===== config.mk =====
export PLATFORM = asap7
export DESIGN_NAME = digit_scanner
export DESIGN_NICKNAME = d
export VERILOG_FILES = /design/src/rtl/digit_scanner_pkg.sv /design/src/rtl/digit_scanner_counter.sv /design/src/rtl/digit_scanner.sv
export SDC_FILE = /design/constraint.sdc
export NUM_CORES = 1
export LEC_CHECK = 0
export BUFFER_PORTS_ARGS = -buffer_cell BUFx2_ASAP7_75t_R
export CAP_MARGIN = 20
export CORE_UTILIZATION = 40
export CORNER = TC
export DETAILED_ROUTE_END_ITERATION = 10
export PLACE_DENSITY = 0.74
export SKIP_LAST_GASP = 1
export SYNTH_ARGS = -nofsm -noshare
export SYNTH_HDL_FRONTEND = slang
export SYNTH_SLANG_ARGS = --single-unit
export TNS_END_PERCENT = 1

===== constraint.sdc =====
# times in ps, capacitances in fF
create_clock -name clk -period 263 [get_ports clk]
set_input_delay 52.6 -clock clk [delete_from_list [all_inputs] [get_ports clk]]
set_output_delay 52.6 -clock clk [all_outputs]
set_load 10 [all_outputs]

===== src/rtl/digit_scanner_pkg.sv =====
// Shared definitions for the digit scanner: state encodings, counter widths
// and the digit-advance rule.
`ifndef DIGIT_SCANNER_PKG_SV
`define DIGIT_SCANNER_PKG_SV
package digit_scanner_pkg;

  localparam int DWELL_W = 16;
  localparam int BLANK_W = 8;

  typedef enum logic [1:0] {
    IDLE  = 2'd0,
    SHOW  = 2'd1,
    BLANK = 2'd2
  } state_t;

  // >= so that shrinking last_digit below the current digit wraps at once
  function automatic logic [2:0] next_sel(input logic [2:0] cur, input logic [2:0] last);
    return (cur >= last) ? 3'd0 : cur + 3'd1;
  endfunction

endpackage
`endif


===== src/rtl/digit_scanner_counter.sv =====
// Up-counter with synchronous clear and a terminal-count flag.
module mod_counter #(
  parameter int W = 8
) (
  input  logic         clk,
  input  logic         rst,
  input  logic         i_clr,
  input  logic         i_en,
  input  logic [W-1:0] i_terminal,
  output logic         o_tc
);

  logic [W-1:0] r_count;

  always_ff @(posedge clk or posedge rst) begin
    if (rst)
      r_count <= '0;
    else if (i_clr)
      r_count <= '0;
    else if (i_en)
      r_count <= r_count + W'(1);
  end

  assign o_tc = (r_count == i_terminal);

endmodule


===== src/rtl/digit_scanner.sv =====
// Multiplexed display scanner: dwells PRESCALE cycles on each digit, blanks for
// BLANK_CYCLES cycles, then advances, wrapping after last_digit.
//
// state | meaning
// IDLE  | scan stopped, digit 0 selected, outputs blanked
// SHOW  | current digit driven, dwell counter running
// BLANK | decoder gated off between digits, blank counter running
module digit_scanner
  import digit_scanner_pkg::*;
#(
  parameter int PRESCALE     = 1000,
  parameter int BLANK_CYCLES = 4
) (
  input  logic        clk,
  input  logic        reset,
  input  logic        enable,
  input  logic [2:0]  last_digit,
  input  logic [31:0] data,
  output logic [2:0]  sel,
  output logic [3:0]  nibble,
  output logic        blank,
  output logic        frame_done
);

  localparam logic [DWELL_W-1:0] DWELL_TC = DWELL_W'(PRESCALE - 1);
  localparam logic [BLANK_W-1:0] BLANK_TC =
    (BLANK_CYCLES == 0) ? '0 : BLANK_W'(BLANK_CYCLES - 1);
  localparam bit NO_BLANK = (BLANK_CYCLES == 0);

  state_t     r_state;
  state_t     w_state_nxt;
  logic [2:0] r_sel;
  logic       r_frame_done;
  logic       w_dwell_clr, w_dwell_en, w_dwell_tc;
  logic       w_blank_clr, w_blank_en, w_blank_tc;
  logic       w_advance;

  mod_counter #(.W(DWELL_W)) u_dwell (
    .clk        (clk),
    .rst        (reset),
    .i_clr      (w_dwell_clr),
    .i_en       (w_dwell_en),
    .i_terminal (DWELL_TC),
    .o_tc       (w_dwell_tc)
  );

  mod_counter #(.W(BLANK_W)) u_blank (
    .clk        (clk),
    .rst        (reset),
    .i_clr      (w_blank_clr),
    .i_en       (w_blank_en),
    .i_terminal (BLANK_TC),
    .o_tc       (w_blank_tc)
  );

  always_ff @(posedge clk or posedge reset) begin
    if (reset)
      r_state <= IDLE;
    else
      r_state <= w_state_nxt;
  end

  // Counters are held clear except while counting inside their own state,
  // so each state entry starts from zero and neither counter can wrap.
  always_comb begin
    w_state_nxt = r_state;
    w_dwell_clr = 1'b1;
    w_dwell_en  = 1'b0;
    w_blank_clr = 1'b1;
    w_blank_en  = 1'b0;
    w_advance   = 1'b0;
    if (!enable) begin
      w_state_nxt = IDLE;
    end else begin
      case (r_state)
        IDLE: w_state_nxt = SHOW;
        SHOW: begin
          if (w_dwell_tc) begin
            if (NO_BLANK)
              w_advance = 1'b1;
            else
              w_state_nxt = BLANK;
          end else begin
            w_dwell_clr = 1'b0;
            w_dwell_en  = 1'b1;
          end
        end
        BLANK: begin
          if (w_blank_tc) begin
            w_advance   = 1'b1;
            w_state_nxt = SHOW;
          end else begin
            w_blank_clr = 1'b0;
            w_blank_en  = 1'b1;
          end
        end
        default: w_state_nxt = IDLE;
      endcase
    end
  end

  always_ff @(posedge clk or posedge reset) begin
    if (reset) begin
      r_sel        <= 3'd0;
      r_frame_done <= 1'b0;
    end else begin
      r_frame_done <= 1'b0;
      if (!enable || r_state == IDLE) begin
        r_sel <= 3'd0;
      end else if (w_advance) begin
        r_sel        <= next_sel(r_sel, last_digit);
        r_frame_done <= (r_sel >= last_digit);
      end
    end
  end

  assign sel        = r_sel;
  assign nibble     = data[{r_sel, 2'b00} +: 4];
  assign blank      = (r_state != SHOW);
  assign frame_done = r_frame_done;

endmodule


**Word-level counts from Yosys, hierarchy flattened**

Index checks and enable logic that the tools add are counted.
Widths: inputs -> output; s select.

- Add/subtract/negate cells: 3
- Multiply operators: 0
- Divide/modulo/power cells: 0
- Order comparisons: 1
- Equal/unequal tests: 7
- Shift operators: 1
- Muxes and demuxes: 27
- Bitwise operators: 0
- Reductions and logical operators: 7

Operators by type and width:

| operator | count |
|---|---|
| $mux 16 | 2 |
| $shiftx 32x6->4 | 1 |
| $add 16x1->16 const B | 1 |
| $eq 16x10->1 const B | 1 |
| $mux 1 | 16 |
| $mux 8 | 2 |
| $mux 3 | 3 |
| $add 8x1->8 const B | 1 |
| $eq 8x2->1 const B | 1 |
| $mux 2 | 3 |
| $ne 3x2->1 const B | 2 |
| $pmux 2 s3 | 1 |
| $reduce_bool 2->1 | 3 |
| $add 3x1->3 const B | 1 |
| $ge 3x3->1 | 1 |
| $eq 2x1->1 const B | 1 |
| $eq 2x2->1 const B | 1 |
| $logic_not 2->1 | 1 |
| $ne 2x1->1 const B | 1 |
| $reduce_and 2->1 | 1 |
| $logic_not 1->1 | 1 |
| $logic_or 1x1->1 | 1 |

- Register bits after elaboration: 30
- Bits in latches: 0
- Memory bits (writable): 0
- ROM bits: 0
- Bits of input ports: 38
- Output and inout port bits: 9
- Word-level logic and storage cells: 51
- Memories kept: 0

**Longest topological paths before layout**

Gate-level depths: netlist of the first run.

- Word-level depth: 6
- Mapped depth: 7
- Depth with buffers taken out: 5

**Cells and area by module**

From an unflattened synthesis of the first run, not the netlist that was laid out.

- Cell total of the unflattened synthesis: 253
- Area total of the unflattened synthesis: 34.671 µm²

By module, submodules not included:

| module | instances | cells an instance | area each (µm²) | sequential area each (µm²) |
|---|---|---|---|---|
| mod_counter (u_dwell) | 1 | 112 | 16.577 | 6.065 |
| digit_scanner | 1 | 96 | 10.891 | 2.274 |
| mod_counter (u_blank) | 1 | 45 | 7.203 | 3.033 |

**Least setup slack after synthesis of the first run**

No wires, ideal clock.

- Kind: flip-flop to output port
- Start point: register r_sel[1], in the netlist sel[1]
- End point: output nibble[0]
- Arrival: 267.7 ps
- Required time: 210.4 ps
- Slack: -57.3 ps
- Stages on the path, launching flop included: 6
- Buffers on the path: 1
- Cell sequence: DFFASRHQNx1 -> INVx1 -> BUFx2 -> AO21x1 -> OA211x2 -> AO21x1

- Longest elaborated chain between the ends: 1

Ends and longest elaborated chain:

| element | RTL line | source |
|---|---|---|
| start, declared | digit_scanner.sv:32 | `logic [2:0] r_sel;` |
| start signal, assigned | digit_scanner.sv:111 | `r_sel <= next_sel(r_sel, last_digit);` |
| $shiftx 32x6->4 | digit_scanner.sv:118 | `assign nibble = data[{r_sel, 2'b00} +: 4];` |
| end, declared | digit_scanner.sv:20 | `output logic [3:0] nibble,` |

No other way between the ends.

**Final worst setup path of the first run**

- Start point: register r_sel[1], in the netlist sel[1]
- End point: output nibble[1]

The elaborated chain is that of the path after synthesis.

==> impl_metrics.yaml, run 1 <==
run_status:
  status: "complete, but fails checks"
  failing_checks: "setup timing"
synth:
  basic_gate_share_of_the_synthesized_area_counting_and_or_nand_and_nor_cells: 0.330
  synth-compound-area-share: 0.173
  synth.cell_area_um2: 27.0
  synth_warnings: 1
  netlist_instances: 200
  synth-adder-area-share: 0
  yosys_register_bits: 30
  ys_seq_area_frac: 0.421
  post_synth.cell_area_avg_um2: 0.135
  synth_area_leaders: "DFFASRHQNx1 (42%), AND2x2 (8.7%), AO21x1 (8.7%), AND3x1 (6.5%), NAND2x1 (4.9%)"
  yosys.area_share.xor_xnor: 0.0297
  netlist.top_cell.by_area: "DFFASRHQNx1"
  synth.top_cell.area_share: 0.421
  ys_types: 26
  synth_comb_area_leader: "simple AND/OR/NAND/NOR gates"
min_path:
  worst_hold_path.num_cells: 3
  min-delay-path-class: "in -> reg"
  timing.hold.worst_endpoint: "sel[2]"
  worst_hold_path_startpoint: "enable"
critical_path:
  regToRegStartpoint: "u_dwell.r_count[4]"
  setup.reg_to_reg.worst_slack_ps: -18
  critPathMaxFanout: 4
  worstPathRequired_ps: 210
  timing.critical_path.from_type: "flop"
  timing.rr.end: "u_dwell.r_count[12]"
  r2r.worst_path.cells: 5
  timing.setup.critical_path_class: "reg -> out"
  timing.critical_path.arrival_ps: 294
  cp-end-kind: "output pin"
clock_network:
  cts_hold_buffers: 0
  clock_tree_from_tritoncts: "done"
  clkSlewWorstSetupHoldPaths_ps: 29
  max-clock-path-buffers: 2
  clock_latency_ps: 50
  cts_root_buf: "BUFx2"
  cts_buffers: 5
  cts.sinks: 30
  h-tree-depth: 2
final_layout:
  final_nets: 349
  most-common-layout-cells: "BUFx2 (48), BUFx3 (37), DFFASRHQNx1 (30), TIEHIx1 (30), AND2x2 (27)"
  area_growth_pct: 37.5
  n_fill_cell: 337
  fin_area_um2: 37.1
  finish.utilization: 0.562
  antennaDiodeCount: 0
  final_cells: 372
  most_frequent_standard_cell_in_the_layout_excluding_fill_and_tap_cells: "BUFx2"
  fraction_of_layout_instances_using_a_drive_strength_above_1: 0.474
global_routing:
  grt_first_pass_wirelength_um: 887
  pin_count_of_the_biggest_net_entering_global_routing: 31
  gr-usage-all-layers: 0.0655
  grt_pass1_vias: 2161
  overflow: 0
power:
  power.share.combinational: 0.307
  switching_share: 0.360
  pwr-share-seq: 0.330
  power.density_mw_per_mm2: 7150
  vdd_ir_drop_max_mv: 2.18
  p_int_mw: 0.170
  leakage_nw: 31.6
  power.share.clock: 0.363
  p_sw_mw: 0.0956
detailed_routing:
  initial_drc_count: 45
  routed-via-count: 2261
  drt-vias-per-instance: 6.08
  postRouteAntennaNets: 0
  drtPass1Iterations: 3
  wl_m3_um: 262
  routedWlPerCell_um: 1.47
  detail_route.drc_violations: 0
  routed-wl-m4_um: 63
  m2_wirelength_um: 195
  routed_wl_um: 545
place:
  placed_cell_area_um2: 35.8
  dpl_wire_length_um: 424
  place.port_buffers: 46
  gpl.final_weighted_congestion: 0.532
  preCtsSetupSlack_ps: -42.8
  place.detailed.instances: 361
floorplanning:
  core_area_um2: 66.0
  fp_rows: 30
  dieHeight_um: 10.2
  die_width_um: 10.2
  floorplan.die_area_um2: 104
  ios: 47
  start_util: 0.409
sta:
  post-route-min-period_ps: 346
  share_of_the_clock_period_used_by_the_worst_path_after_layout: 1.32
  fin_hold_ws_ps: 25.1
  max_freq_ghz: 2.89
  grt_setup_unrepaired: "true"
  slew_violations: 0
  report.final.hold_viol_count: 0
  final_critical_path_setup_slack_ps: -83.5
  worst_clock_skew_ps: 5.26
  setup-violations-final: 15
  tightest_slew_ps: 98.3
  normalized_max_slew_margin: 0.693
job:
  max_capacitance_violation_total: 0
[critical path, stage by stage, from the launching register on]
cell and delay, ps:
DFFASRHQNx1 69, BUFx3 28, AND2x2 20, AO21x1 21
OR2x2 22, OA211x2 34, AO21x2 27, BUFx6f 23
[through the flow]
stage	TNS, ps	power [mW]
4_1_cts	-443	0.267
2_1_floorplan	-177	0.152
3_5_place_dp	-198	0.170
5_1_grt	-560	0.274
3_3_place_gp	-185	0.169
6_report	-441	0.265
[routing by layer]
metal / track usage / part of all wire / vias up
M1: - / - / 879
M2: 0.144 / 0.36 / 1195
M3: 0.136 / 0.48 / 148
M4: 0.0212 / 0.12 / 39
M5: 0.0171 / 0.044 / 0
M6: 0 / 0 / 0
M7: 0 / 0 / -
[logic make-up (layout without fill, tap and decap cells)]
logic type                after synthesis  in the layout
and+or+nand+nor                        99             99
AOI/OAI and AO/OA                      45             45
DFF                                    30             30
buffers and inverters                  20            103
xor gates and xnor gates                5              5
other                                   1             30
[area by class of cell]
| class | instances | area (um2) | area share |
|---|---|---|---|
| multi-input cells | 149 | 14.4 | 0.389 |
| flip-flops and latches | 30 | 11.4 | 0.306 |
| repair buffers | 83 | 6.88 | 0.185 |
| clock buffers | 8 | 0.816 | 0.0220 |
| well taps | 60 | 1.75 | 0.0471 |
| tie cells | 30 | 1.31 | 0.0353 |
| inverters | 12 | 0.539 | 0.0145 |
[Yosys cell counts, drive strengths merged]
master	number
AO211	1
DFFASRHQN	30
AO21	27
XOR2	5
INV	12
AND4	4
NAND2	15
AND2	28
OA211	5
AO222	1
OA21	2
OAI21	7
BUF	8
OR2	9
OR4	5
OR5	2
AND3	21
OR3	9
AOI21	1
TIEHI	1
NOR2	6
AOI211	1
[sequential cells by signal (all words and copies together) (netlist names)]
register / flops
frame_done: 1
r_state: 2
sel: 3
u_blank.r_count: 8
u_dwell.r_count: 16
[worst max path at each step]
stage,startpoint,to,cells after the start
floorplan,u_dwell.r_count[0],u_dwell.r_count[12],5
global placement,sel[1],nibble[3],7
detailed placement,sel[1],nibble[2],7
CTS,sel[1],nibble[2],7
global route,sel[1],nibble[1],7
finish,sel[1],nibble[1],7
[power by group through the flow]
stage	Sequential (mW)	Clock [mW]	Combinational [mW]
6_report	0.0876	0.0962	0.0815
5_1_grt	0.0880	0.101	0.0850
4_1_cts	0.0877	0.0973	0.0818
3_5_place_dp	0.0903	0	0.0800
3_3_place_gp	0.0902	0	0.0793
2_1_floorplan	0.0923	0	0.0601
[repair_timing]
action / in CTS / in global routing
setup buffers: 3 / 0
resized for setup: 12 / 0
pin swaps: 2 / 1
setup endpoints to repair: 16 / 20
(Power assumes the default switching activity.)
==> inputs of run 2 (changes only) <==
PLACE_DENSITY = 0.62   (was 0.74)
==> impl_metrics.yaml, run 2 (synthesized netlist as in run 1, its figures left out) <==
critical_path:
  worstPathRequired_ps: 210
  timing.critical_path.from_type: "flop"
  timing.setup.critical_path_class: "reg -> out"
  setup.reg_to_reg.worst_slack_ps: -13
  cp-end-kind: "output pin"
  crit_path_top_delay_cell: "DFFASRHQNx1"
  max_stage_delay_ps: 65
  critPathMaxFanout: 5
  path_cells: "BUFx3 > AND2x2 > AO21x1 > OR2x2 > OA211x2 > AO21x2 > BUFx6f"
  timing.critical_path.arrival_ps: 292
floorplanning:
  ios: 47
  dieHeight_um: 10.2
  die_width_um: 10.2
  core_area_um2: 66.0
  floorplan.die_area_um2: 104
  fp_rows: 30
  start_util: 0.409
run_status:
  status: "complete, but fails checks"
  failing_checks: "setup timing"
sta:
  final.setup.tns_ps: -405
  setup-violations-final: 15
  grt_setup_unrepaired: "true"
  worst_clock_skew_ps: 5.61
  normalized_max_slew_margin: 0.719
  max_freq_ghz: 2.91
  report.final.hold_viol_count: 0
  post-route-min-period_ps: 344
  share_of_the_clock_period_used_by_the_worst_path_after_layout: 1.31
  slew_violations: 0
  tightest_slew_ps: 89.8
  final_critical_path_setup_slack_ps: -81.1
place:
  place.detailed.instances: 365
  placed_cell_area_um2: 36.2
  gpl.final_weighted_congestion: 0.572
  dpl_wire_length_um: 412
  place.port_buffers: 46
detailed_routing:
  routed_wl_um: 535
  routed-wl-m4_um: 49
  routed-via-count: 2176
  routedWlPerCell_um: 1.43
  wl_m3_um: 232
  detail_route.drc_violations: 0
  initial_drc_count: 63
  m2_wirelength_um: 222
  drtPass1Iterations: 2
  drt-vias-per-instance: 5.82
  postRouteAntennaNets: 0
final_layout:
  n_fill_cell: 382
  fin_area_um2: 37.4
  largest_reg_flops: 16
  fraction_of_layout_instances_using_a_drive_strength_above_1: 0.478
  final_nets: 351
  most_frequent_standard_cell_in_the_layout_excluding_fill_and_tap_cells: "BUFx2"
  top_register: "u_dwell.r_count"
  regArea_um2: 11.4
  final_cells: 374
  multiInputGateArea_um2: 14.4
  most-common-layout-cells: "BUFx2 (47), BUFx3 (37), DFFASRHQNx1 (30), TIEHIx1 (30), AND2x2 (27)"
  antennaDiodeCount: 0
  area_growth_pct: 38.6
global_routing:
  gr-usage-all-layers: 0.0659
  pin_count_of_the_biggest_net_entering_global_routing: 31
  overflow: 0
  grt_first_pass_wirelength_um: 887
  grt_pass1_vias: 2066
clock_network:
  h-tree-depth: 2
  cts_root_buf: "BUFx2"
  max-clock-path-buffers: 2
  cts_buffers: 5
  cts.sinks: 30
  clock_latency_ps: 51
  clock_tree_from_tritoncts: "done"
  clkSlewWorstSetupHoldPaths_ps: 33
  cts_hold_buffers: 0
power:
  leakage_nw: 32.5
  power.density_mw_per_mm2: 7140
  vdd_ir_drop_max_mv: 2.50
min_path:
  min-delay-path-class: "in -> reg"
job:
  max_capacitance_violation_total: 0
-- run 2: cell types whose count changed in the layout (fill, tap and decap cells not counted) --
| cell | delta |
|---|---|
| BUFx6f | +2 |
| BUFx2 | -1 |
| INVx4 | +1 |
-- run 2: what timing repair did --
item,in CTS,in global routing
endpoints found under the setup margin,14,20
pin swaps,2,1
setup buffers,1,0
resized for setup,12,0
-- run 2: area by class of cell --
cell class	count	area share
inverters	12	0.0144
clock inverters	1	0.00234
multi-input cells	149	0.386
clock buffers	7	0.0199
flip-flops and latches	30	0.304
tie cells	30	0.0351
repair buffers	85	0.192
well taps	60	0.0467
-- run 2: routing by layer --
| layer | global-route usage | up-vias | share of wire |
|---|---|---|---|
| M3 | 0.122 | 117 | 0.43 |
| M6 | 0 | 0 | 0 |
| M7 | 0 | - | 0 |
| M5 | 0.0200 | 0 | 0.058 |
| M4 | 0.0236 | 31 | 0.092 |
| M2 | 0.158 | 1145 | 0.41 |
| M1 | - | 883 | - |
-- run 2: through the flow --
| stage | setup slack (ps) | power [mW] | util | hold WS (ps) |
|---|---|---|---|---|
| 6_report | -81.1 | 0.267 | 0.567 | 21.4 |
| 5_1_grt | -90.9 | 0.278 | 0.567 | 19.6 |
| 4_1_cts | -83.0 | 0.269 | 0.567 | 20.9 |
| 3_5_place_dp | -33.7 | 0.170 | 0.548 | 74.0 |
| 3_3_place_gp | -31.7 | 0.170 | 0.548 | 74.0 |
| 2_1_floorplan | -26.3 | 0.152 | - | 58.4 |
-- run 2: worst max-delay path, delay by kind of cell, from the launching register on --
kind	cells	cell delay, ps
AO/OA/AOI/OAI	3	82
buffers and inverters	2	50
flip-flops	1	65
AND/OR/NAND/NOR	2	42
-- run 2: final timing paths --
kind	from	end	depth (start not counted)
setup / recovery	sel[1]	nibble[2]	7
hold / removal	enable	sel[2]	3
setup reg to reg	u_dwell.r_count[4]	u_dwell.r_count[12]	5
hold reg to reg	u_blank.r_count[6]	u_blank.r_count[6]	2
max in group asynchronous	reset	u_blank.r_count[5]	3
min in group asynchronous	reset	u_dwell.r_count[9]	3
-- run 2: report_power, final --
| part | switching [mW] | internal (mW) | total [mW] |
|---|---|---|---|
| logic | 0.0468 | 0.0343 | 0.0811 |
| registers | 0.00358 | 0.0838 | 0.0874 |
| clock network | 0.0490 | 0.0496 | 0.0986 |
| total | 0.0994 | 0.168 | 0.267 |
==> inputs of run 3 (changes only) <==
BUFFER_PORTS_ARGS = unset   (was -buffer_cell BUFx2_ASAP7_75t_R)
DONT_BUFFER_PORTS = 1   (was unset)
PLACE_DENSITY = 0.56   (was 0.62)
==> impl_metrics.yaml, run 3 (synthesized netlist as in run 1, its figures left out) <==
clock_network:
  clock_tree_from_tritoncts: "done"
  cts_hold_buffers: 0
  cts_buffers: 5
  clock_latency_ps: 50
  max-clock-path-buffers: 2
  cts_root_buf: "BUFx2"
  clkSlewWorstSetupHoldPaths_ps: 27
  cts.sinks: 30
  h-tree-depth: 2
detailed_routing:
  maxUsedRoutingLayer: "M5"
  drtPass1Iterations: 2
  routed-wl-m4_um: 43
  routed-via-count: 1961
  routed_wl_um: 490
  initial_drc_count: 37
  wl_m3_um: 210
  routedWlPerCell_um: 1.52
  drt-vias-per-instance: 6.07
  m2_wirelength_um: 197
  detail_route.drc_violations: 0
  postRouteAntennaNets: 0
floorplanning:
  fp_rows: 30
  floorplan.die_area_um2: 104
  ios: 47
  die_width_um: 10.2
  dieHeight_um: 10.2
  start_util: 0.409
  core_area_um2: 66.0
critical_path:
  worst_setup_path_startpoint: "sel[1]"
  regToRegStartpoint: "u_dwell.r_count[4]"
  cpLargestDelayFamily: "compound AO/OA/AOI/OAI gates"
  cp-end-kind: "output pin"
  cp.buffers_inverters: 0
  critPathMaxFanout: 7
  timing.setup.critical_path_class: "reg -> out"
  timing.critical_path.from_type: "flop"
  r2r.worst_path.cells: 5
  max_stage_delay_ps: 84
  crit_path_cell_count: 5
  timing.rr.end: "u_dwell.r_count[12]"
  crit_path_top_delay_cell: "DFFASRHQNx1"
  setup.reg_to_reg.worst_slack_ps: -20
  timing.critical_path.arrival_ps: 289
  worstPathRequired_ps: 210
  path_cells: "AND2x2 > AO21x1 > OR2x2 > OA211x2 > AO21x2"
  setup.worst_path.end: "nibble[1]"
power:
  totalPowerFinal_mw: 0.229
  vdd_ir_drop_max_mv: 2.19
  leakage_nw: 27.3
  power.share.combinational: 0.292
  p_int_mw: 0.140
  power.density_mw_per_mm2: 6900
  p_sw_mw: 0.0893
  pwr-share-seq: 0.382
  power.share.clock: 0.326
  switching_share: 0.390
place:
  place.port_buffers: 0
  placed_cell_area_um2: 32.5
  preCtsSetupSlack_ps: -20.1
  gpl.final_weighted_congestion: 0.533
  place.detailed.instances: 316
  dpl_wire_length_um: 377
final_layout:
  top_register: "u_dwell.r_count"
  area_growth_pct: 22.8
  final_nets: 302
  most_frequent_standard_cell_in_the_layout_excluding_fill_and_tap_cells: "BUFx3"
  most-common-layout-cells: "BUFx3 (35), DFFASRHQNx1 (30), TIEHIx1 (30)"
  final_cells: 323
  largest_reg_flops: 16
  fin_area_um2: 33.2
  antennaDiodeCount: 0
  fraction_of_layout_instances_using_a_drive_strength_above_1: 0.376
sta:
  max_freq_ghz: 2.93
  normalized_max_slew_margin: 0.702
  report.final.hold_viol_count: 0
  worst_clock_skew_ps: 5.05
  tightest_slew_ps: 95.4
  post-route-min-period_ps: 341
  share_of_the_clock_period_used_by_the_worst_path_after_layout: 1.30
  final_critical_path_setup_slack_ps: -78.5
  grt_setup_unrepaired: "true"
  setup-violations-final: 15
  slew_violations: 0
global_routing:
  grt_pass1_vias: 1890
  grt_first_pass_wirelength_um: 807
  gr-usage-all-layers: 0.0606
  pin_count_of_the_biggest_net_entering_global_routing: 31
  overflow: 0
min_path:
  worst_hold_path.num_cells: 2
  min-delay-path-class: "in -> reg"
  worst_hold_path_startpoint: "enable"
job:
  max_capacitance_violation_total: 0
run_status:
  status: "complete, but fails checks"
  failing_checks: "setup timing"
[run 3: what timing repair did]
action                                  4_1_cts  5_1_grt
setup buffers                                 1        0
pin swaps                                     4        0
endpoints found under the setup margin       15       23
resized for setup                             0        0
[run 3: worst reg2reg max path, stage delays in order, from the launching register on]
cell	delay (ps)
DFFASRHQNx1	66
OR5x1	58
OR3x1	43
OR3x1	43
XOR2x2	40
AND2x4	18
[run 3: area by class of cell]
class / count / area [um2]
Inverter: 12 / 0.539
Timing Repair Buffer: 36 / 3.21
Tie cell: 30 / 1.31
Sequential cell: 30 / 11.4
Fill cell: 402 / 32.9
Clock buffer: 6 / 0.539
Multi-Input combinational cell: 149 / 14.4
Tap cell: 60 / 1.75
[run 3: worst min-delay path by stage]
stage | slack, ps | endpoint
after detailed placement | 62 | sel[2]
after global placement | 62 | sel[2]
after CTS | 3 | sel[2]
after global routing | 2 | sel[2]
after floorplan | 58 | sel[2]
final | 5 | sel[2]
[run 3: per-layer routing]
layer  vias to the layer above  track usage
M4                          38       0.0244
M5                           0       0.0263
M2                        1041        0.141
M3                          99        0.108
M6                           0            0
M1                         783            -
M7                           -            0
[run 3: power groups by stage]
| stage | Sequential [mW] | Clock (mW) | Combinational, mW |
|---|---|---|---|
| 3_3_place_gp | 0.0902 | 0 | 0.0671 |
| 3_5_place_dp | 0.0902 | 0 | 0.0671 |
| 4_1_cts | 0.0875 | 0.0766 | 0.0674 |
| 2_1_floorplan | 0.0923 | 0 | 0.0601 |
| 6_report | 0.0875 | 0.0746 | 0.0669 |
| 5_1_grt | 0.0878 | 0.0807 | 0.0708 |
[run 3: stage by stage]
step                hold WS, ps  setup TNS, ps  utilization
floorplan                  58.4           -177            -
global placement           61.7          -97.8        0.493
detailed placement         61.8          -98.6        0.493
CTS                        2.55           -392        0.502
global route               2.19           -527        0.502
finish                     4.89           -377        0.502
